This design was run with modified .lib files in place of the original ASAP7 PDK's. Gate delays, capacitances and power were changed (see the excerpt below), so these are not the results of the original ASAP7. The PDK's .lef, .gds and wire RC files are unchanged.

==> src/rtl/mips_pkg.sv <==
// Shared MIPS constants and the fetch next-PC select encoding.
package mips_pkg;

   localparam logic [31:0] RESET_PC_DEFAULT = 32'h0000_0000;
   localparam logic [31:0] NOP_INSTR        = 32'h0000_0000;  // sll $0,$0,0

   localparam logic [5:0] OP_RTYPE = 6'h00;
   localparam logic [5:0] OP_JAL   = 6'h03;
   localparam logic [5:0] OP_BEQ   = 6'h04;
   localparam logic [5:0] OP_ADDI  = 6'h08;
   localparam logic [5:0] OP_ANDI  = 6'h0C;
   localparam logic [5:0] OP_ORI   = 6'h0D;
   localparam logic [5:0] OP_LW    = 6'h23;
   localparam logic [5:0] OP_SW    = 6'h2B;

   typedef enum logic [2:0] {
      PC_SEL_HOLD   = 3'd0,
      PC_SEL_JUMP   = 3'd1,
      PC_SEL_BRANCH = 3'd2,
      PC_SEL_SEQ    = 3'd3,
      PC_SEL_WAIT   = 3'd4
   } pc_sel_e;

endpackage

==> src/rtl/pc_next_sel.sv <==
// Combinational next-PC arithmetic and priority select for the fetch stage.
module pc_next_sel
   import mips_pkg::*;
(
   input  logic [31:0] pc,
   input  logic [31:0] id_pc_plus4,
   input  logic        id_valid,
   input  logic        stall,
   input  logic        jump,
   input  logic        branch_taken,
   input  logic [15:0] branch_offset,
   input  logic [25:0] jump_index,
   input  logic        imem_ready,
   output logic [31:0] pc_plus4,
   output logic [31:0] br_tgt,
   output logic [31:0] j_tgt,
   output pc_sel_e     sel
);

   logic jump_q_ok;
   logic branch_q_ok;

   assign pc_plus4 = pc + 32'd4;
   assign br_tgt   = id_pc_plus4 + {{14{branch_offset[15]}}, branch_offset, 2'b00};
   assign j_tgt    = {id_pc_plus4[31:28], jump_index, 2'b00};

   // A bubble in ID cannot be a branch or jump, so its redirect lines are ignored.
   assign jump_q_ok   = jump & id_valid;
   assign branch_q_ok = branch_taken & id_valid;

   always_comb begin
      sel = PC_SEL_WAIT;
      if (stall) begin
         sel = PC_SEL_HOLD;
      end else if (jump_q_ok) begin
         sel = PC_SEL_JUMP;
      end else if (branch_q_ok) begin
         sel = PC_SEL_BRANCH;
      end else if (imem_ready) begin
         sel = PC_SEL_SEQ;
      end
   end

endmodule

==> src/rtl/fetch_stage.sv <==
// MIPS instruction-fetch stage: PC register, imem interface and IF/ID pipeline register.
module fetch_stage
   import mips_pkg::*;
#(
   parameter logic [31:0] RESET_PC  = RESET_PC_DEFAULT,
   parameter logic [31:0] NOP_WORD  = NOP_INSTR
)(
   input  logic        clk,
   input  logic        reset,
   output logic [31:0] imem_addr,
   output logic        imem_req,
   input  logic [31:0] imem_rdata,
   input  logic        imem_ready,
   input  logic        stall,
   input  logic        branch_taken,
   input  logic [15:0] branch_offset,
   input  logic        jump,
   input  logic [25:0] jump_index,
   output logic [31:0] id_instr,
   output logic [5:0]  id_op_code,
   output logic [31:0] id_pc_plus4,
   output logic        id_valid
);

   logic [31:0] pc_q, pc_d;
   logic [31:0] id_instr_q, id_instr_d;
   logic [31:0] id_pc_plus4_q, id_pc_plus4_d;
   logic        id_valid_q, id_valid_d;

   logic [31:0] pc_plus4;
   logic [31:0] br_tgt;
   logic [31:0] j_tgt;
   pc_sel_e     sel;

   pc_next_sel u_pc_next_sel (
      .pc            (pc_q),
      .id_pc_plus4   (id_pc_plus4_q),
      .id_valid      (id_valid_q),
      .stall         (stall),
      .jump          (jump),
      .branch_taken  (branch_taken),
      .branch_offset (branch_offset),
      .jump_index    (jump_index),
      .imem_ready    (imem_ready),
      .pc_plus4      (pc_plus4),
      .br_tgt        (br_tgt),
      .j_tgt         (j_tgt),
      .sel           (sel)
   );

   // A bubble clears the instruction and valid bit but keeps id_pc_plus4.
   always_comb begin
      pc_d          = pc_q;
      id_instr_d    = id_instr_q;
      id_pc_plus4_d = id_pc_plus4_q;
      id_valid_d    = id_valid_q;
      case (sel)
         PC_SEL_HOLD: begin
         end
         PC_SEL_JUMP: begin
            pc_d       = j_tgt;
            id_instr_d = NOP_WORD;
            id_valid_d = 1'b0;
         end
         PC_SEL_BRANCH: begin
            pc_d       = br_tgt;
            id_instr_d = NOP_WORD;
            id_valid_d = 1'b0;
         end
         PC_SEL_SEQ: begin
            pc_d          = pc_plus4;
            id_instr_d    = imem_rdata;
            id_pc_plus4_d = pc_plus4;
            id_valid_d    = 1'b1;
         end
         PC_SEL_WAIT: begin
            id_instr_d = NOP_WORD;
            id_valid_d = 1'b0;
         end
         default: begin
         end
      endcase
   end

   always_ff @(posedge clk) begin
      if (reset) begin
         pc_q          <= RESET_PC;
         id_instr_q    <= NOP_WORD;
         id_pc_plus4_q <= 32'h0000_0000;
         id_valid_q    <= 1'b0;
      end else begin
         pc_q          <= pc_d;
         id_instr_q    <= id_instr_d;
         id_pc_plus4_q <= id_pc_plus4_d;
         id_valid_q    <= id_valid_d;
      end
   end

   assign imem_addr   = pc_q;
   assign imem_req    = ~reset;
   assign id_instr    = id_instr_q;
   assign id_op_code  = id_instr_q[31:26];
   assign id_pc_plus4 = id_pc_plus4_q;
   assign id_valid    = id_valid_q;

endmodule
==> config.mk <==
export PLATFORM = asap7
export DESIGN_NAME = fetch_stage
export DESIGN_NICKNAME = d
export VERILOG_FILES = /design/src/rtl/mips_pkg.sv /design/src/rtl/pc_next_sel.sv /design/src/rtl/fetch_stage.sv
export SDC_FILE = /design/constraint.sdc
export NUM_CORES = 1
export LEC_CHECK = 0
export ABC_AREA = 1
export BC_NLDM_LIB_FILES = /design/modified/asap7sc7p5t_AO_RVT_FF_nldm_211120.lib /design/modified/asap7sc7p5t_INVBUF_RVT_FF_nldm_220122.lib /design/modified/asap7sc7p5t_OA_RVT_FF_nldm_211120.lib /design/modified/asap7sc7p5t_SIMPLE_RVT_FF_nldm_211120.lib /design/modified/asap7sc7p5t_SEQ_RVT_FF_nldm_220123.lib
export BUFFER_PORTS_ARGS = -buffer_cell BUFx2_ASAP7_75t_R
export CAP_MARGIN = 20
export CORE_MARGIN = 1
export CORE_UTILIZATION = 60
export CORNER = BC
export CTS_BUF_LIST = BUFx16f_ASAP7_75t_R
export DETAILED_ROUTE_END_ITERATION = 8
export MAX_ROUTING_LAYER = M5
export PLACE_DENSITY = 0.95
export SYNTH_ARGS = -nofsm -noshare
export SYNTH_HDL_FRONTEND = slang
export SYNTH_SLANG_ARGS = --single-unit
export TNS_END_PERCENT = 30
==> constraint.sdc <==
# times in ps, capacitances in fF
create_clock -name clk -period 410 [get_ports clk]
set_input_delay 82 -clock clk [delete_from_list [all_inputs] [get_ports clk]]
set_output_delay 82 -clock clk [all_outputs]
set_load 2 [all_outputs]
==> asap7_excerpts/config.mk <==
# Excerpt of asap7/config.mk
# The design's config.mk overrides what is set with ?=.
export DONT_USE_CELLS          = *x1p*_ASAP7* *xp*_ASAP7*
export DONT_USE_CELLS          += SDF* ICG*
export PLACE_DENSITY ?= 0.60
export MIN_ROUTING_LAYER       ?= M2
export MIN_CLK_ROUTING_LAYER   ?= M4
export MAX_ROUTING_LAYER       ?= M7
==> asap7_excerpts/tech.lef <==
# Excerpt of asap7/lef/asap7_tech_1x_201209.lef
LAYER M2
  TYPE ROUTING ;
  DIRECTION HORIZONTAL ;
  WIDTH 0.018 ;
  PITCH 0.045 0.036 ;
END M2
LAYER M3
  TYPE ROUTING ;
  DIRECTION VERTICAL ;
  PITCH 0.036 ;
  WIDTH 0.018 ;
END M3
LAYER M4
  TYPE ROUTING ;
  DIRECTION HORIZONTAL ;
  PITCH 0.048 ;
  WIDTH 0.024 ;
END M4
LAYER M5
  TYPE ROUTING ;
  DIRECTION VERTICAL ;
  PITCH 0.048 ;
  WIDTH 0.024 ;
END M5
LAYER M6
  TYPE ROUTING ;
  DIRECTION HORIZONTAL ;
  PITCH 0.064 ;
  WIDTH 0.032 ;
END M6
LAYER M7
  TYPE ROUTING ;
  DIRECTION VERTICAL ;
  PITCH 0.064 ;
  WIDTH 0.032 ;
  TYPE ROUTING ;
  DIRECTION VERTICAL ;
END M7
# Excerpt of asap7/lef/asap7sc7p5t_28_R_1x_220121a.lef
SITE asap7sc7p5t
  CLASS CORE ;
  SIZE 0.054 BY 0.270 ;
END asap7sc7p5t
==> asap7_excerpts/setRC.tcl <==
# Excerpt of asap7/setRC.tcl
# Resistance in kohm and capacitance in fF, per um of wire. Final timing uses extracted values instead.
set_layer_rc -layer M2 -resistance 4.62311E-02 -capacitance 1.84542E-01
set_layer_rc -layer M3 -resistance 3.63251E-02 -capacitance 1.53955E-01
set_layer_rc -layer M4 -resistance 2.03083E-02 -capacitance 1.89434E-01
set_layer_rc -layer M5 -resistance 1.93005E-02 -capacitance 1.71593E-01
set_layer_rc -layer M6 -resistance 1.18619E-02 -capacitance 1.76146E-01
set_layer_rc -layer M7 -resistance 1.25311E-02 -capacitance 1.47030E-01
set_wire_rc -signal -resistance 3.23151E-02 -capacitance 1.73323E-01
set_wire_rc -clock -resistance 5.13971E-02 -capacitance 1.44549E-01
==> asap7_excerpts/modified/cells.lib <==
/* modified .lib: these are not the original PDK's values */
/* Excerpt of the modified library that the flow read. Cells: for some kinds of gate, the type with
   the most instances after synthesis (run 1). It also covers part of the worst setup path after
   synthesis (run 1). Some of that path's arcs have their delay table, with only the index points
   near the path's slews and loads. Where several tables fit an arc's edges, the slowest sets its
   delay; tables that set no delay on this path are left out. The other tables are samples, cut to
   their first index points. All files have the units and conditions of the first. Everything else
   is left out. */
/* /design/modified/asap7sc7p5t_AO_RVT_FF_nldm_211120.lib (modified) */
library (asap7sc7p5t_AO_RVT_FF_nldm_211120) {
  delay_model : table_lookup;
  capacitive_load_unit (1,ff);
  leakage_power_unit : "1pW";
  time_unit : "1ps";
  voltage_unit : "1V";
  nom_voltage : 0.77;
  lu_table_template (delay_template_7x7_x1) {
    variable_1 : input_net_transition;
    variable_2 : total_output_net_capacitance;
  }
  power_lut_template (power_template_7x7_x1) {
    variable_1 : input_transition_time;
    variable_2 : total_output_net_capacitance;
  }
  cell (AO21x1_ASAP7_75t_R) {
    area : 0.08748;
    leakage_power () {
      value : 86.936;
    }
    pin (Y) {
      direction : output;
      function : "(A1 * A2) + (B)";
      internal_power () {
        related_pin : "B";
        when : "(!A1 * !A2)";
        rise_power (power_template_7x7_x1) {
          index_1 ("5, 10");
          index_2 ("0.72, 1.44");
          values ( \
            "0.129546, 0.13564", \
            "0.123325, 0.12834" \
          );
        }
      }
    }
    pin (A1) {
      direction : input;
      capacitance : 0.74401;
    }
    pin (A2) {
      direction : input;
      capacitance : 0.761008;
    }
    pin (B) {
      direction : input;
      capacitance : 0.761356;
    }
  }
  cell (AOI21x1_ASAP7_75t_R) {
    area : 0.11664;
    pin (Y) {
      direction : output;
      function : "(!A1 * !B) + (!A2 * !B)";
      timing () {
        related_pin : "A2";
        timing_sense : negative_unate;
        timing_type : combinational;
        cell_rise (delay_template_7x7_x1) {
          index_1 ("10, 20");
          index_2 ("0.36, 0.72, 1.44");
          values ( \
            "8.54211, 9.65301, 11.7291", \
            "10.3344, 11.643, 14.0416" \
          );
        }
      }
    }
    pin (A1) {
      direction : input;
      capacitance : 1.48775;
    }
    pin (A2) {
      direction : input;
      capacitance : 1.30772;
    }
    pin (B) {
      direction : input;
      capacitance : 1.48994;
    }
  }
}
/* /design/modified/asap7sc7p5t_INVBUF_RVT_FF_nldm_220122.lib (modified) */
library (asap7sc7p5t_INVBUF_RVT_FF_nldm_211120) {
  lu_table_template (delay_template_7x7_x1) {
    variable_1 : input_net_transition;
    variable_2 : total_output_net_capacitance;
  }
  cell (BUFx2_ASAP7_75t_R) {
    area : 0.0729;
    leakage_power () {
      value : 129.598;
    }
    pin (Y) {
      direction : output;
      function : "A";
      timing () {
        related_pin : "A";
        timing_sense : positive_unate;
        timing_type : combinational;
        cell_rise (delay_template_7x7_x1) {
          index_1 ("5, 10, 20");
          index_2 ("1.44, 2.88, 5.76");
          values ( \
            "13.603, 16.0545, 20.4017", \
            "15.2375, 17.6828, 22.0326", \
            "18.1342, 20.5642, 24.903" \
          );
        }
      }
    }
    pin (A) {
      direction : input;
      capacitance : 0.715532;
    }
  }
  cell (INVx1_ASAP7_75t_R) {
    area : 0.04374;
    leakage_power () {
      value : 48.272;
    }
    pin (Y) {
      direction : output;
      function : "!A";
      timing () {
        related_pin : "A";
        timing_sense : negative_unate;
        timing_type : combinational;
        cell_fall (delay_template_7x7_x1) {
          index_1 ("20, 40");
          index_2 ("0.72, 1.44, 2.88");
          values ( \
            "9.37616, 12.8019, 18.0922", \
            "11.7823, 16.401, 23.5548" \
          );
        }
      }
    }
    pin (A) {
      direction : input;
      capacitance : 0.758925;
    }
  }
}
/* /design/modified/asap7sc7p5t_OA_RVT_FF_nldm_211120.lib (modified) */
library (asap7sc7p5t_OA_RVT_FF_nldm_211120) {
  lu_table_template (delay_template_7x7_x1) {
    variable_1 : input_net_transition;
    variable_2 : total_output_net_capacitance;
  }
  cell (OAI21x1_ASAP7_75t_R) {
    area : 0.11664;
    leakage_power () {
      value : 108.974;
    }
    pin (Y) {
      direction : output;
      function : "(!A1 * !A2) + (!B)";
      timing () {
        related_pin : "A1";
        timing_sense : negative_unate;
        timing_type : combinational;
        cell_rise (delay_template_7x7_x1) {
          index_1 ("10, 20, 40");
          index_2 ("0.72, 1.44, 2.88");
          values ( \
            "12.051, 14.5403, 19.4485", \
            "15.3673, 18.4463, 23.7039", \
            "19.8768, 23.8818, 30.6298" \
          );
        }
      }
    }
    pin (A1) {
      direction : input;
      capacitance : 1.2516;
    }
    pin (A2) {
      direction : input;
      capacitance : 1.08971;
    }
    pin (B) {
      direction : input;
      capacitance : 1.39268;
    }
  }
}
/* /design/modified/asap7sc7p5t_SIMPLE_RVT_FF_nldm_211120.lib (modified) */
library (asap7sc7p5t_SIMPLE_RVT_FF_nldm_250407) {
  lu_table_template (delay_template_7x7) {
    variable_1 : input_net_transition;
    variable_2 : total_output_net_capacitance;
  }
  power_lut_template (power_template_7x7) {
    variable_1 : input_transition_time;
    variable_2 : total_output_net_capacitance;
  }
  cell (AND2x2_ASAP7_75t_R) {
    area : 0.08748;
    cell_leakage_power : 85.9061;
    leakage_power () {
      value : 85.9061;
    }
    pin (Y) {
      direction : output;
      function : "(A * B)";
      timing () {
        related_pin : "A";
        timing_sense : positive_unate;
        timing_type : combinational;
        cell_rise (delay_template_7x7) {
          index_1 ("5, 10, 20");
          index_2 ("1.44, 2.88");
          values ( \
            "21.1101, 24.7248", \
            "22.5192, 26.1304", \
            "25.0338, 28.6642" \
          );
        }
      }
    }
    pin (A) {
      direction : input;
      capacitance : 0.605114;
    }
    pin (B) {
      direction : input;
      capacitance : 0.617402;
    }
  }
  cell (FAx1_ASAP7_75t_R) {
    area : 0.20412;
    cell_leakage_power : 203.602;
    leakage_power () {
      value : 203.602;
    }
    pin (CON) {
      direction : output;
      function : "(!A * !B) + (!A * !CI) + (!B * !CI)";
      timing () {
        related_pin : "CI";
        timing_sense : negative_unate;
        timing_type : combinational;
        when : "(!A * B)";
        cell_rise (delay_template_7x7) {
          index_1 ("5, 10, 20");
          index_2 ("1.44, 2.88, 5.76");
          values ( \
            "17.0099, 24.4296, 39.0661", \
            "18.4314, 25.9044, 40.5876", \
            "21.4343, 28.9151, 43.6518" \
          );
        }
      }
    }
    pin (SN) {
      direction : output;
      function : "(A * B * !CI) + (A * !B * CI) + (!A * B * CI) + (!A * !B * !CI)";
    }
    pin (A) {
      direction : input;
      capacitance : 2.00241;
    }
    pin (B) {
      direction : input;
      capacitance : 2.19714;
    }
    pin (CI) {
      direction : input;
      capacitance : 1.61826;
    }
  }
  cell (NAND2x1_ASAP7_75t_R) {
    area : 0.08748;
    cell_leakage_power : 110.264;
    leakage_power () {
      value : 110.264;
    }
    pin (Y) {
      direction : output;
      function : "(!A) + (!B)";
      timing () {
        related_pin : "B";
        timing_sense : negative_unate;
        timing_type : combinational;
        cell_rise (delay_template_7x7) {
          index_1 ("20, 40");
          index_2 ("1.44, 2.88, 5.76");
          values ( \
            "16.5636, 22.2716, 32.2737", \
            "21.9171, 29.4106, 41.1336" \
          );
        }
      }
      internal_power () {
        related_pin : "B";
        rise_power (power_template_7x7) {
          index_1 ("5, 10, 20");
          index_2 ("0.72, 1.44");
          values ( \
            "0.181294, 0.198213", \
            "0.165351, 0.18003", \
            "0.159715, 0.168496" \
          );
        }
      }
    }
    pin (A) {
      direction : input;
      capacitance : 1.0574;
    }
    pin (B) {
      direction : input;
      capacitance : 1.05894;
    }
  }
  cell (NOR2x1_ASAP7_75t_R) {
    area : 0.08748;
    cell_leakage_power : 68.3506;
    leakage_power () {
      value : 68.3506;
    }
    pin (Y) {
      direction : output;
      function : "(!A * !B)";
      timing () {
        related_pin : "A";
        timing_sense : negative_unate;
        timing_type : combinational;
        cell_rise (delay_template_7x7) {
          index_1 ("5, 10");
          index_2 ("0.72, 1.44");
          values ( \
            "8.16867, 10.443", \
            "9.63594, 11.9828" \
          );
        }
      }
    }
    pin (A) {
      direction : input;
      capacitance : 1.39448;
    }
    pin (B) {
      direction : input;
      capacitance : 1.41336;
    }
  }
  cell (OR2x2_ASAP7_75t_R) {
    area : 0.08748;
    cell_leakage_power : 159.131;
    leakage_power () {
      value : 159.131;
    }
    pin (Y) {
      direction : output;
      function : "(A) + (B)";
      timing () {
        related_pin : "A";
        timing_sense : positive_unate;
        timing_type : combinational;
        cell_rise (delay_template_7x7) {
          index_1 ("5, 10, 20");
          index_2 ("1.44, 2.88");
          values ( \
            "12.5697, 14.6423", \
            "13.9431, 16.0104", \
            "16.5316, 18.5988" \
          );
        }
      }
    }
    pin (A) {
      direction : input;
      capacitance : 0.522448;
    }
    pin (B) {
      direction : input;
      capacitance : 0.520558;
    }
  }
  cell (XOR2x2_ASAP7_75t_R) {
    area : 0.16038;
    cell_leakage_power : 217.654;
    leakage_power () {
      value : 217.654;
    }
    pin (Y) {
      direction : output;
      function : "(A * !B) + (!A * B)";
      timing () {
        related_pin : "A";
        timing_sense : non_unate;
        timing_type : combinational;
        cell_rise (delay_template_7x7) {
          index_1 ("10, 20");
          index_2 ("1.44, 2.88");
          values ( \
            "20.9679, 23.178", \
            "23.1459, 25.3578" \
          );
        }
      }
    }
    pin (A) {
      direction : input;
      capacitance : 1.19499;
    }
    pin (B) {
      direction : input;
      capacitance : 1.29809;
    }
  }
}
/* /design/modified/asap7sc7p5t_SEQ_RVT_FF_nldm_220123.lib (modified) */
library (asap7sc7p5t_SEQ_RVT_FF_nldm_220123) {
  lu_table_template (delay_template_7x7) {
    variable_1 : input_net_transition;
    variable_2 : total_output_net_capacitance;
  }
  power_lut_template (passive_power_template_7x1) {
    variable_1 : input_transition_time;
  }
  cell (DFFHQNx1_ASAP7_75t_R) {
    area : 0.2916;
    leakage_power () {
      value : 158.233;
    }
    pin (QN) {
      direction : output;
      function : "IQN";
      timing () {
        related_pin : "CLK";
        timing_sense : non_unate;
        timing_type : rising_edge;
        cell_rise (delay_template_7x7) {
          index_1 ("5, 10, 20");
          index_2 ("0.72, 1.44");
          values ( \
            "29.7043, 32.6359", \
            "31.0885, 33.985", \
            "33.3447, 36.278" \
          );
        }
      }
    }
    pin (CLK) {
      direction : input;
      capacitance : 0.558551;
      internal_power () {
        when : "(!D * !QN)";
        fall_power (passive_power_template_7x1) {
          index_1 ("5, 10");
          values ( \
            "0.810231, 0.803691" \
          );
        }
      }
    }
    pin (D) {
      direction : input;
      capacitance : 0.664844;
    }
    ff (IQN,IQNN) {
      clocked_on : "CLK";
      next_state : "!D";
    }
  }
}
(results with the modified .lib)
### Use of the excerpt's cells after synthesis (run 1)

Cells by type
* INVx1: count 153, area 6.692 µm²
* AO21x1: count 99, area 8.661 µm²
* DFFHQNx1: count 97, area 28.285 µm²
* AOI21x1: count 92, area 10.731 µm²
* NAND2x1: count 84, area 7.348 µm²
* NOR2x1: count 70, area 6.124 µm²
* AND2x2: count 56, area 4.899 µm²
* OAI21x1: count 48, area 5.599 µm²
* XOR2x2: count 37, area 5.934 µm²
* BUFx2: count 34, area 2.479 µm²
* OR2x2: count 16, area 1.400 µm²
* FAx1: count 1, area 0.204 µm²
* types not in the excerpt (27): count 180, area 22.307 µm²
* all cells: count 967, area 110.662 µm²

### Worst setup path after synthesis (run 1), arc by arc

Ideal clock, no wire load.

* kind: input to register
* arrival at the input port: 82.0 ps

Arc by arc
* NAND2x1: timing arc A -> Y, transitions fall -> rise, input transition 0.0 ps, output load 2.01 fF, arc delay 12.4 ps, output arrival 94.4 ps
* INVx1: timing arc A -> Y, transitions rise -> fall, input transition 21.3 ps, output load 1.62 fF, arc delay 13.7 ps, output arrival 108.2 ps
* FAx1: timing arc CI -> CON, transitions fall -> rise, input transition 16.6 ps, output load 1.50 fF, arc delay 20.7 ps, output arrival 128.9 ps
* INVx1: timing arc A -> Y, transitions rise -> fall, input transition 36.5 ps, output load 1.02 fF, arc delay 13.2 ps, output arrival 142.1 ps
* NAND2x1: timing arc A -> Y, transitions fall -> rise, input transition 16.4 ps, output load 2.53 fF, arc delay 21.3 ps, output arrival 163.5 ps
* AOI21x1: timing arc A1 -> Y, transitions rise -> fall, input transition 27.9 ps, output load 4.19 fF, arc delay 21.7 ps, output arrival 185.2 ps
* NAND2x1: timing arc B -> Y, transitions fall -> rise, input transition 29.6 ps, output load 3.67 fF, arc delay 28.7 ps, output arrival 213.8 ps
* AOI21x1: timing arc A2 -> Y, transitions rise -> fall, input transition 36.9 ps, output load 2.63 fF, arc delay 16.5 ps, output arrival 230.3 ps
* OAI21x1: timing arc A1 -> Y, transitions fall -> rise, input transition 24.2 ps, output load 1.06 fF, arc delay 17.8 ps, output arrival 248.2 ps
* NAND2x1: timing arc B -> Y, transitions rise -> fall, input transition 21.4 ps, output load 1.19 fF, arc delay 12.0 ps, output arrival 260.1 ps
* XOR2x2: timing arc A -> Y, transitions fall -> rise, input transition 15.4 ps, output load 1.06 fF, arc delay 21.6 ps, output arrival 281.7 ps
* NAND2x1: timing arc B -> Y, transitions rise -> fall, input transition 6.7 ps, output load 1.31 fF, arc delay 8.8 ps, output arrival 290.5 ps
* AOI21x1: timing arc A2 -> Y, transitions fall -> rise, input transition 14.2 ps, output load 0.66 fF, arc delay 10.3 ps, output arrival 300.8 ps

* arrival: 300.8 ps
* data required time: 397.0 ps
* slack: 96.2 ps

(results with the modified .lib)
==> PnR_summary.wiki, run 1 <==
{| class="wikitable"
! Metric !! Value
|-
| Run status || finished, final reports clean
|-
| Share of the clock period used by the worst path after layout || 75.5%
|-
| Final ANT Viol Nets || 0
|-
| Highest fanout seen on the critical path || 21
|-
| Required arrival time at the worst endpoint || 444 ps
|-
| Critical path start-end classification || in -> reg
|-
| Core area || 183 um2
|-
| Flip-flop and latch count after synthesis || 97
|-
| Initial core utilization || 60.5%
|-
| Synthesized netlist cell count || 967
|-
| Fill cells || between 800 and 900
|-
| Max_cap viols || 0
|-
| Vias in the first global route || 8464
|-
| Main combinational cell family by area after synthesis || compound AO/OA/AOI/OAI gates
|-
| Type of element launching the critical path || input pin
|-
| Final Non-Filler Cells || 1232
|-
| CP startpoint || branch_offset[15]
|-
| Total vias in the final route || about 8.8k
|-
| Clock buffers created by TritonCTS || 9
|-
| Share of the synthesized area in compound gates (AO/OA/AOI/OAI) || 31.1%
|-
| Post-route cell area || 129 um2
|-
| Worst path arrival time || 343 ps
|-
| Simple-gate area share of the yosys netlist || 23.4%
|-
| Xor-xnor portion of the synthesized cell area || 9.42%
|-
| Longest Clk Path Bufs || 2
|-
| Antenna Diode Count || 0
|-
| Global placement routability congestion || 0.672
|-
| Final routed wirelength across all metal layers || 2640 um
|-
| I/O Buffers || 183
|-
| Post-CTS Resized || 0
|-
| Final setup vio count || 0
|-
| Endpoint of the most critical register-to-register path || imem_addr[26]
|-
| Netlist area before placement || between 100 and 150 um2
|-
| Clock tree sinks || a little under 100
|-
| Adder-cell share of the synthesized area || less than 1%
|-
| Yosys warning count || 1
|-
| Unrepaired setup endpoints after global routing || no
|-
| Maximum clock rate || 3230 MHz
|-
| Post-CTS Setup Bufs || 0
|-
| Pin count of the biggest net entering global routing || 70
|-
| VDD IR-drop max || about 3.3 mV
|-
| Flop2flop setup slack || 103 ps
|-
| Most used standard cell by instance count after synthesis || INVx1
|-
| Combined area of the multi-input logic cells || between 70 and 80 um2
|-
| Class of the tightest hold or removal check || reg -> reg
|-
| CTS hold repair buffers || 0
|-
| Total power of the final layout || 1.12 mW
|-
| Share of flip-flops with an asynchronous set or reset || 0%
|-
| DP Area || 124 um2
|-
| Final HPWL DP || 2090 um
|-
| Cell count of the worst hold path || 1
|-
| Register-to-Register Path Depth || 14
|-
| Most used DFF post-synth || DFFHQNx1
|-
| Pin slew with the least headroom to its limit || 149 ps
|-
| First-pass GRT wire length || 4120 um
|-
| Startpoint of the worst register-to-register path || id_pc_plus4[2]
|-
| CTS clk-pin slew, worst paths || 11 ps
|-
| Worst skew pair latency || 44 ps
|-
| Sequential cell area || between 20 and 30 um2
|-
| Clk root buf || BUFx16f
|-
| Pre-antenna DRT Iters || 4
|-
| Worst Clk Skew || 4.05 ps
|-
| Fraction of post-synthesis cell area in the top cell type by area || roughly 26%
|-
| Remaining global-route overflow || 0
|-
| Setup tns final || 0 ps
|-
| Average cell area after synthesis || roughly 0.11 um2
|-
| Combined global-route utilization of all metal layers || 17.1%
|-
| Worst Hold Path EP || imem_addr[10]
|-
| Slew HR || 53.5%
|-
| Dominant cells by area after synthesis || DFFHQNx1 (26%), AOI21x1 (9.7%), AO21x1 (7.8%)
|-
| Area growth, synth to finish || 16.2%
|-
| Height of the die || 15.6 um
|-
| # placed instances || 1216
|-
| Vias per Instance || 7.16
|-
| Net count of the finished layout || approximately 1.2k
|-
| Remaining routing DRC violations || 0
|-
| Number of distinct library cells after synthesis || 39
|-
| Number of DRC markers after the initial detailed-route iteration || 144
|-
| Die extent in x || 15.6 um
|-
| Largest area contributor in the netlist || DFFHQNx1
|-
| Crit path capture type || register
|-
| Ratio of cells with drive above 1 in the final layout || about 38%
|-
| Final min period || 310 ps
|-
| Power per Cell Area || 8710 nW/um2
|-
| Core Rows || 50
|-
| Die area || 243 um2
|-
| Post-synth top cells || INVx1 (153), AO21x1 (99), DFFHQNx1 (97)
|-
| Fin. max-slew vios || 0
|-
| Number of H-tree levels || 3
|-
| Routed length per placed instance || 2.15 um
|-
| Leakage component of the power || around 110 nW
|-
| Final Hold Violating Endpoints || 0
|-
| TritonCTS clock tree || built
|-
| Launch point of the worst hold path || imem_addr[10]
|-
| Portion of the post-synthesis area used by sequential elements || 25.6%
|-
| IO Count || about 180
|-
| Post-Syn Nets || between 1k and 1.5k
|}
==> worst max-delay path, stage by stage <==
cell	delay [ps]
BUFx2	43
XNOR2x2	34
NAND2x1	23
INVx2	18
NAND2x2	24
NOR2x2	16
AND2x4	26
NAND2x2	11
NAND2x1	13
XOR2x2	24
NAND2x2	8
AOI21x1	10
==> cell usage in the layout, fill, tap and decap left out, types with 2 or more instances in the layout <==
cell type | netlist | final
BUFx6f | 1 | 4
AOI211x1 | 4 | 4
OA211x2 | 6 | 6
OAI21x1 | 48 | 48
AND2x2 | 56 | 56
XNOR2x2 | 28 | 28
AND2x4 | 2 | 2
XOR2x2 | 37 | 37
NOR2x2 | 11 | 12
CKINVDCx6p67 | 0 | 2
AO22x1 | 32 | 32
INVx3 | 3 | 4
INVx1 | 153 | 151
OR3x1 | 3 | 3
BUFx16f | 0 | 10
NAND2x1 | 84 | 84
BUFx2 | 34 | 183
AOI21x1 | 92 | 92
OR4x1 | 14 | 14
NAND2x2 | 11 | 11
NOR2x1 | 70 | 69
AND3x1 | 3 | 3
DFFHQNx1 | 97 | 97
INVx2 | 9 | 13
OR2x2 | 16 | 16
AO21x1 | 99 | 99
BUFx3 | 7 | 7
OA21x2 | 31 | 31
OR5x1 | 4 | 4
==> cells by family (layout without fill, tap and decap cells) <==
logic type / count (synthesis) / count (layout)
and+or+nand+nor: 276 / 276
DFF: 97 / 97
buffers and inverters: 210 / 375
AOI/OAI and AO/OA: 317 / 317
adders and majority gates: 2 / 2
xor gates and xnor gates: 65 / 65
==> report_power, final <==
group | total, mW | internal, mW | switching [mW] | leakage, nW
clock network | 0.389 | 0.211 | 0.178 | 5.47
registers | 0.448 | 0.425 | 0.0224 | 16.6
logic | 0.283 | 0.119 | 0.164 | 84.2
total | 1.12 | 0.755 | 0.364 | 106
==> how the worst max path moves through the flow <==
stage | end | slack (ps) | depth (start not counted)
floorplan | imem_addr[26] | 96 | 13
global placement | imem_addr[28] | 63 | 12
detailed placement | imem_addr[28] | 60 | 12
CTS | imem_addr[26] | 104 | 14
global route | imem_addr[22] | 89 | 14
finish | imem_addr[28] | 100 | 12
==> area by class of cell <==
class / instances / share of cell area (%)
clock inverter: 6 / 0.760
multi-input combinational: 660 / 55.4
sequential: 97 / 22.0
inverter: 165 / 5.80
timing repair buffer: 194 / 11.3
clock buffer: 10 / 2.49
tap: 100 / 2.27
==> stage by stage <==
stage	hold slack [ps]	setup WS (ps)	util, %
4_1_cts	45.6	104	70.3
3_5_place_dp	44.4	60.2	68.0
2_1_floorplan	42.5	96.2	-
6_report	45.9	100	70.3
3_3_place_gp	44.1	62.7	68.0
5_1_grt	46.7	88.5	70.3
==> metal layers <==
metal | up-vias | wire length (um) | global-route usage, %
M3 | 664 | 1300 | 27.7
M7 | - | 0 | -
M4 | 119 | 372 | 4.94
M2 | 4606 | 883 | 27.9
M1 | 3427 | - | -
M5 | 0 | 90 | 3.38
M6 | 0 | 0 | -
==> state kept, by name (all words and copies together), names as in the netlist <==
register and cells:
id_pc_plus4 32, id_valid 1, id_instr 32, imem_addr 32
Note: power is estimated with default switching activity, not from simulation.
==> inputs of run 2 (changes only) <==
- ABC_AREA: 1 -> 0
- CORE_UTILIZATION: 60 -> 56
- PLACE_DENSITY: 0.95 -> 0.92
- clock period: 410 -> 316 ps (I/O delays scaled with it)
(results with the modified .lib)
==> PnR_summary.wiki, run 2 <==
{| class="wikitable"
! Metric !! Value
|-
| Run status || finished, violations left
|-
| Violations in the final reports || setup timing
|-
| Core area || 178 um2 (-2.8%)
|-
| First-pass GRT wire length || 3980 um (-3.5%)
|-
| I/O Buffers || 183 (unchanged)
|-
| Dominant cells by area after synthesis || DFFHQNx1 (28%), XNOR2x2 (8.8%), AND2x2 (6.4%)
|-
| Final setup vio count || 8 (+8)
|-
| Largest area contributor in the netlist || DFFHQNx1
|-
| Most frequent standard cell in the layout excluding fill and tap cells || BUFx2
|-
| Longest Clk Path Bufs || 2 (unchanged)
|-
| Most used standard cell by instance count after synthesis || INVx1
|-
| Delay-heaviest family, CP || compound AO/OA/AOI/OAI gates
|-
| Post-Syn Nets || 921 (-12%)
|-
| Fin. max-slew vios || 0 (unchanged)
|-
| Worst path arrival time || 368 ps (+25 ps)
|-
| Number of distinct library cells after synthesis || 37 (-5.1%)
|-
| # placed instances || 1145 (-5.8%)
|-
| Post-synth top cells || INVx1 (127), DFFHQNx1 (97), AND2x2 (74)
|-
| Die extent in x || 15.5 um (-0.67%)
|-
| Netlist area before placement || 102 um2 (-8.1%)
|-
| Final HPWL DP || 1970 um (-5.7%)
|-
| Worst skew pair latency || 46 ps (about the same)
|-
| Clk root buf || BUFx16f
|-
| IO Count || 184 (unchanged)
|-
| Most used DFF post-synth || DFFHQNx1
|-
| Portion of the post-synthesis area used by sequential elements || 27.8% (+2.3 points)
|-
| Vias in the first global route || 7998 (-5.5%)
|-
| Average cell area after synthesis || 0.121 um2 (+5.8%)
|-
| Setup tns final || -105 ps (-105 ps)
|-
| Type of element launching the critical path || register
|-
| Crit path largest cell delay || 37 ps (-5 ps)
|-
| Unrepaired setup endpoints after global routing || yes
|-
| Ratio of cells with drive above 1 in the final layout || 52.5% (+15 points)
|-
| Synthesized netlist cell count || 840 (-13%)
|-
| Pin count of the biggest net entering global routing || 50 (-29%)
|-
| Post-route setup slack || -21.2 ps (-121 ps)
|-
| Remaining routing DRC violations || 0 (unchanged)
|-
| M3 track demand over resource in global routing || 26.1% (-1.6 points)
|-
| Clock buffers created by TritonCTS || 9 (unchanged)
|-
| TritonCTS clock tree || built
|-
| Class of the tightest hold or removal check || reg -> reg
|-
| Clock tree sinks || 97 (unchanged)
|-
| Antenna Diode Count || 0 (unchanged)
|-
| Commonest cells after routing, fill and taps aside || BUFx2 (183), INVx1 (126), DFFHQNx1 (95), BUFx3 (88), AND2x2 (73)
|-
| CP max stage cell || DFFHQNx1
|-
| Maximum clock rate || 2970 MHz
|-
| Flop2flop setup slack || -21 ps (-124 ps)
|-
| Power per Cell Area || 11600 nW/um2 (+33%)
|-
| Buffering stage count on the worst path with inverters included || 4 (+2)
|-
| Core Rows || 49 (-2.0%)
|-
| Global routing's busiest layer || M2
|-
| Global placement routability congestion || 0.684 (+1.8%)
|-
| Critical path start-end classification || reg -> reg
|-
| Combined area of the multi-input logic cells || 63.4 um2 (-11%)
|-
| Pin slew with the least headroom to its limit || 179 ps (+29.6 ps)
|-
| Total power of the final layout || 1.47 mW (+31%)
|-
| Pre-antenna DRT Iters || 5 (+1)
|-
| Cell count of the worst hold path || 1 (unchanged)
|-
| M2 usage in global routing || 28.2% (+0.30 points)
|-
| Combined global-route utilization of all metal layers || 16.6% (-0.50 points)
|-
| Share of the clock period used by the worst path after layout || 107%
|-
| Sequential cell area || 28.3 um2 (+0.10%)
|-
| CTS clk-pin slew, worst paths || 12 ps (about the same)
|-
| Leakage component of the power || 111 nW (+3.9%)
|-
| Max_cap viols || 0 (unchanged)
|-
| Final min period || 337 ps
|-
| Required arrival time at the worst endpoint || 347 ps (-96 ps)
|-
| Yosys warning count || 1 (unchanged)
|-
| Worst Clk Skew || 4.72 ps (+0.673 ps)
|-
| Final routed wirelength across all metal layers || 2570 um (-2.9%)
|-
| Height of the die || 15.5 um (-0.67%)
|-
| Routed length per placed instance || 2.20 um (+2.6%)
|-
| Cell chain of the critical path || INVx2 > AND2x4 > FAx1 > INVx1 > MAJx2 > MAJx2 > AO221x2 > AO21x2 > AOI221x1 > BUFx3 > BUFx3 > XNOR2x2 > OA211x2 > AOI211x1
|-
| Fill cells || 869 (+0.93%)
|-
| Fraction of post-synthesis cell area in the top cell type by area || 27.8% (+2.3 points)
|-
| Crit path capture type || register
|-
| Number of DRC markers after the initial detailed-route iteration || 194 (+35%)
|-
| Highest fanout seen on the critical path || 3 (-86%)
|-
| Final ANT Viol Nets || 0 (unchanged)
|-
| Remaining global-route overflow || 0 (unchanged)
|-
| Die area || 239 um2 (-1.3%)
|-
| GR Util M4 || 2.84% (-2.1 points)
|-
| Initial core utilization || 57.2% (-3.3 points)
|-
| Slew HR || 44.2% (-9.3 points)
|-
| Final Non-Filler Cells || 1166 (-5.4%)
|-
| VDD IR-drop max || 5.41 mV (+66%)
|-
| Area growth, synth to finish || 24.5%
|-
| Number of H-tree levels || 3 (unchanged)
|-
| Net count of the finished layout || 1144 (-5.3%)
|-
| Crit path depth || 14 (+2)
|-
| Vias per Instance || 7.39 (+3.3%)
|-
| Total vias in the final route || 8619 (-2.2%)
|-
| Share of flip-flops with an asynchronous set or reset || 0% (unchanged)
|-
| Flip-flop and latch count after synthesis || 97 (unchanged)
|-
| Final Hold Violating Endpoints || 0 (unchanged)
|-
| Register-to-Register Path Depth || 14 (unchanged)
|}
run 2: cell count changes in the layout (fill, tap and decap cells not counted), sizes merged, moves of 28 or more:
cell and change:
NAND2 -68, INV -40, AOI21 -87, BUF +82
AO21 -65, NOR2 -39, XNOR2 +28, OA211 +31
run 2: final timing paths:
check | endpoint | start
setup / recovery | imem_addr[22] | id_pc_plus4[2]
hold / removal | imem_addr[30] | imem_addr[30]
setup reg to reg | imem_addr[22] | id_pc_plus4[2]
hold reg to reg | imem_addr[30] | imem_addr[30]
run 2: repair_timing:
item,in CTS,in global routing
resized for setup,2,1
pin swaps,13,11
hold endpoints to repair,0,0
hold buffers,0,0
setup endpoints to repair,11,13
setup buffers,3,2
run 2: logic make-up (layout without fill, tap and decap cells):
group / count (synthesis) / count (layout) / synth area share, %
compound gates: 244 / 244 / 29.2
fa+ha+maj: 9 / 9 / 1.23
flops: 97 / 97 / 27.8
simple gates: 231 / 231 / 20.9
xor+xnor: 68 / 68 / 10.7
buf+inv: 191 / 419 / 10.1
run 2: layout make-up:
cell class	count	area share [%]
clock inverter	6	1.20
sequential	97	22.4
inverter	127	4.40
clock buffer	10	2.53
multi-input combinational	552	50.1
timing repair buffer	276	17.2
tap	98	2.26
run 2: metal layers:
layer	vias to the layer above	routed length (um)	share of wire [%]
M1	3308	-	-
M2	4510	891	35
M3	653	1250	49
M4	148	275	11
M5	0	150	5.8
M6	0	0	0
M7	-	0	0
run 2: report_power, final:
part	switching (mW)	internal, mW	leakage (nW)	total (mW)
sequential	0.0224	0.550	16.7	0.572
clock	0.249	0.278	5.74	0.527
combinational	0.182	0.187	88.0	0.368
run 2: metrics by stage:
| step | instance area [um2] | util (%) | setup WS (ps) | hold slack (ps) |
|---|---|---|---|---|
| 2_1_floorplan | 102 | - | -43.1 | 41.0 |
| 3_3_place_gp | 121 | 68.3 | -54.6 | 43.7 |
| 3_5_place_dp | 121 | 68.3 | -57.2 | 44.6 |
| 4_1_cts | 126 | 71.1 | -22.5 | 45.4 |
| 5_1_grt | 127 | 71.2 | -31.3 | 47.0 |
| 6_report | 127 | 71.2 | -21.2 | 45.6 |
==> inputs of run 3 (changes only) <==
- SYNTH_HIERARCHICAL: not set -> 1
- SYNTH_MINIMUM_KEEP_SIZE: not set -> 0
(results with the modified .lib)
==> PnR_summary.wiki, run 3 <==
{| class="wikitable"
! Metric !! Value
|-
| Global routing's busiest layer || M2
|-
| Endpoint of the most critical register-to-register path || imem_addr[31]
|-
| VDD IR-drop max || 5.71 mV (+5.6%)
|-
| Average cell area after synthesis || 0.122 um2 (+0.50%)
|-
| CTS clk-pin slew, worst paths || 11 ps (-2 ps)
|-
| Largest area contributor in the netlist || DFFHQNx1
|-
| Number of H-tree levels || 3 (unchanged)
|-
| Launch point of the worst hold path || reset
|-
| Pin count of the biggest net entering global routing || 49 (-2.0%)
|-
| Most frequent standard cell in the layout excluding fill and tap cells || BUFx2
|-
| Global placement routability congestion || 0.640 (-6.5%)
|-
| Yosys warning count || 33 (+32)
|-
| Cell-internal power || 1.05 mW (+3.4%)
|-
| Crit path largest cell delay || 44 ps (+6 ps)
|-
| Initial core utilization || 56.9% (-0.31 points)
|-
| CP max stage cell || AND4x2
|-
| Violations in the final reports || setup timing
|-
| Worst Clk Skew || 3.86 ps (-0.866 ps)
|-
| Height of the die || 15.6 um (+1.0%)
|-
| Combined global-route utilization of all metal layers || 15.8% (-0.87 points)
|-
| Worst Hold Path EP || id_instr[31]
|-
| Fraction of post-synthesis cell area in the top cell type by area || 27.2% (-0.62 points)
|-
| Post-synth top cells || INVx1 (111), DFFHQNx1 (97), BUFx2 (83)
|-
| Share of total power consumed by net switching || 30.2% (-0.67 points)
|-
| Vias in the first global route || 8097 (+1.2%)
|-
| Required arrival time at the worst endpoint || 356 ps (+8 ps)
|-
| Antenna Diode Count || 0 (unchanged)
|-
| Slew HR || 75.5% (+31 points)
|-
| Net count of the finished layout || 1160 (+1.4%)
|-
| Final min period || 411 ps (+74.2 ps)
|-
| Cell chain of the critical path || INVx2 > AND4x2 > AND3x4 > AND4x2 > AND3x4 > AND4x2 > AND2x4 > AND5x2 > XOR2x1 > AND2x2 > AO21x1 > OR3x1 > OA211x2
|-
| Core area || 183 um2 (+2.9%)
|-
| Clock buffers created by TritonCTS || 9 (unchanged)
|-
| Fill cells || 787 (-9.4%)
|-
| IO Count || 184 (unchanged)
|-
| Final ANT Viol Nets || 0 (unchanged)
|-
| Highest fanout seen on the critical path || 3 (unchanged)
|-
| Final Non-Filler Cells || 1184 (+1.5%)
|-
| GR Util M4 || 2.53% (-0.31 points)
|-
| Delay-heaviest family, CP || simple AND/OR/NAND/NOR gates
|-
| Logic gate share of total power || 30.2% (+5.1 points)
|-
| M2 usage in global routing || 27.8% (-0.38 points)
|-
| Synthesized netlist cell count || 855 (+1.8%)
|-
| Most used DFF post-synth || DFFHQNx1
|-
| Cell count of the worst hold path || 2 (+1)
|-
| Final HPWL DP || 1890 um (-4.0%)
|-
| Most prevalent standard cell on the critical path || AND4x2
|-
| Vias per Instance || 7.33 (-0.83%)
|-
| Worst skew pair latency || 44 ps (-2 ps)
|-
| Most used standard cell by instance count after synthesis || INVx1
|-
| Clock network fraction of total power || 31.8% (-4.1 points)
|-
| Routed length per placed instance || 2.11 um (-4.4%)
|-
| M3 track demand over resource in global routing || 24.3% (-1.8 points)
|-
| Final routed wirelength across all metal layers || 2490 um (-2.9%)
|-
| Longest Clk Path Bufs || 2 (unchanged)
|-
| Pre-antenna DRT Iters || 7 (+2)
|-
| TritonCTS clock tree || built
|-
| Type of element launching the critical path || register
|-
| Worst slack, placed || -106 ps (-48.6 ps)
|-
| Register-to-Register Path Depth || 13 (-1)
|-
| Final setup vio count || 28 (+20)
|-
| Max_cap viols || 0 (unchanged)
|-
| Commonest cells after routing, fill and taps aside || BUFx2 (183), BUFx3 (112), INVx1 (107), DFFHQNx1 (97), OA211x2 (70)
|-
| Die area || 244 um2 (+2.0%)
|-
| Remaining routing DRC violations || 0 (unchanged)
|-
| Die extent in x || 15.6 um (+1.0%)
|-
| Portion of the post-synthesis area used by sequential elements || 27.2% (-0.62 points)
|-
| Critical path start-end classification || reg -> reg
|-
| Post-route setup slack || -95.4 ps (-74.2 ps)
|-
| Share of flip-flops with an asynchronous set or reset || 0% (unchanged)
|-
| Run status || finished, violations left
|-
| Number of distinct library cells after synthesis || 41 (+11%)
|-
| Buffering stage count on the worst path with inverters included || 1 (-3)
|-
| Dominant cells by area after synthesis || DFFHQNx1 (27%), XOR2x2 (9.9%), OA211x2 (7.8%)
|-
| Switch Pwr || 454 uW (+0.21%)
|-
| Total power of the final layout || 1.50 mW (+2.4%)
|-
| Proportion of power drawn by flip-flops and latches || 38.0% (-1.0 points)
|-
| I/O Buffers || 183 (unchanged)
|-
| Total vias in the final route || 8679 (+0.70%)
|-
| Flip-flop and latch count after synthesis || 97 (unchanged)
|-
| Core Rows || 50 (+2.0%)
|-
| First-pass GRT wire length || 3880 um (-2.6%)
|-
| Maximum clock rate || 2430 MHz (-18%)
|-
| # placed instances || 1161 (+1.4%)
|-
| Clock tree sinks || 97 (unchanged)
|-
| Pin slew with the least headroom to its limit || 78.5 ps (-100 ps)
|-
| Fin. max-slew vios || 0 (unchanged)
|-
| Number of DRC markers after the initial detailed-route iteration || 241 (+24%)
|-
| Final Hold Violating Endpoints || 0 (unchanged)
|-
| Netlist area before placement || 104 um2 (+2.3%)
|-
| Flop2flop setup slack || -95 ps (-74 ps)
|-
| Ratio of cells with drive above 1 in the final layout || 57.7% (+5.1 points)
|-
| Share of the clock period used by the worst path after layout || 130% (+23 points)
|-
| Crit path capture type || register
|-
| Leakage component of the power || 120 nW (+8.5%)
|-
| Remaining global-route overflow || 0 (unchanged)
|-
| Power per Cell Area || 11700 nW/um2 (+1.1%)
|-
| Clk root buf || BUFx16f
|-
| Area growth, synth to finish || 23.4%
|-
| Unrepaired setup endpoints after global routing || yes
|-
| Class of the tightest hold or removal check || in -> reg
|-
| Startpoint of the worst register-to-register path || imem_addr[2]
|-
| Worst path arrival time || 451 ps (+83 ps)
|}
-- run 3: worst max path at each step --
| stage | end | from | slack [ps] | cells past startpoint |
|---|---|---|---|---|
| floorplan | imem_addr[31] | imem_addr[2] | -140 | 13 |
| global placement | imem_addr[31] | imem_addr[5] | -100 | 13 |
| detailed placement | imem_addr[31] | imem_addr[5] | -106 | 13 |
| CTS | imem_addr[31] | imem_addr[4] | -92 | 13 |
| global route | imem_addr[31] | imem_addr[2] | -99 | 13 |
| finish | imem_addr[31] | imem_addr[2] | -95 | 13 |
-- run 3: logic make-up (layout without fill, tap and decap cells) --
| kind of cell | Yosys count | count (layout) | synth area share (%) |
|---|---|---|---|
| AOI/OAI and AO/OA | 228 | 228 | 26.1 |
| xor gates and xnor gates | 86 | 86 | 13.3 |
| adders and majority gates | 13 | 13 | 1.71 |
| buffers and inverters | 207 | 435 | 11.9 |
| DFF | 97 | 97 | 27.2 |
| other | 1 | 2 | 0.0420 |
| and+or+nand+nor | 223 | 223 | 19.8 |
-- run 3: repair_timing --
action	4_1_cts	5_1_grt
gates resized for setup	2	6
hold buffers	0	0
pin swaps	13	12
setup buffers	5	4
setup endpoints to repair	27	32
-- run 3: per-layer routing --
layer  wire [um]  up-vias  part of all wire, %
M4           288      110                   12
M3          1200      642                   48
M7             0        -                    0
M2           893     4588                   36
M1             -     3339                    -
M5           109        0                  4.4
M6             0        0                    0
-- run 3: stage by stage --
stage	utilization, %	instance area, um2	setup TNS [ps]	hold slack [ps]
2_1_floorplan	-	104	-1843	48.8
3_3_place_gp	67.7	124	-1254	51.3
3_5_place_dp	67.7	124	-1337	53.0
4_1_cts	69.9	128	-1165	38.5
5_1_grt	70.2	128	-1374	40.4
6_report	70.2	128	-1276	40.1
-- run 3: cell type report --
class | count | area (um2) | share of cell area, %
Clock buffer | 10 | 3.21 | 2.50
Clock inverter | 6 | 0.365 | 0.284
Inverter | 113 | 5.04 | 3.93
Multi-Input combinational cell | 550 | 63.7 | 49.6
Sequential cell | 97 | 28.3 | 22.0
Tap cell | 100 | 2.92 | 2.27
Tie cell | 2 | 0.0875 | 0.0682
Timing Repair Buffer | 306 | 24.7 | 19.3
-- run 3: power groups by stage --
stage	sequential (mW)	combinational, mW	clock [mW]
after floorplan	0.585	0.332	0
after global placement	0.586	0.442	0
after detailed placement	0.586	0.446	0
after CTS	0.572	0.450	0.477
after global routing	0.572	0.469	0.492
final	0.572	0.454	0.478
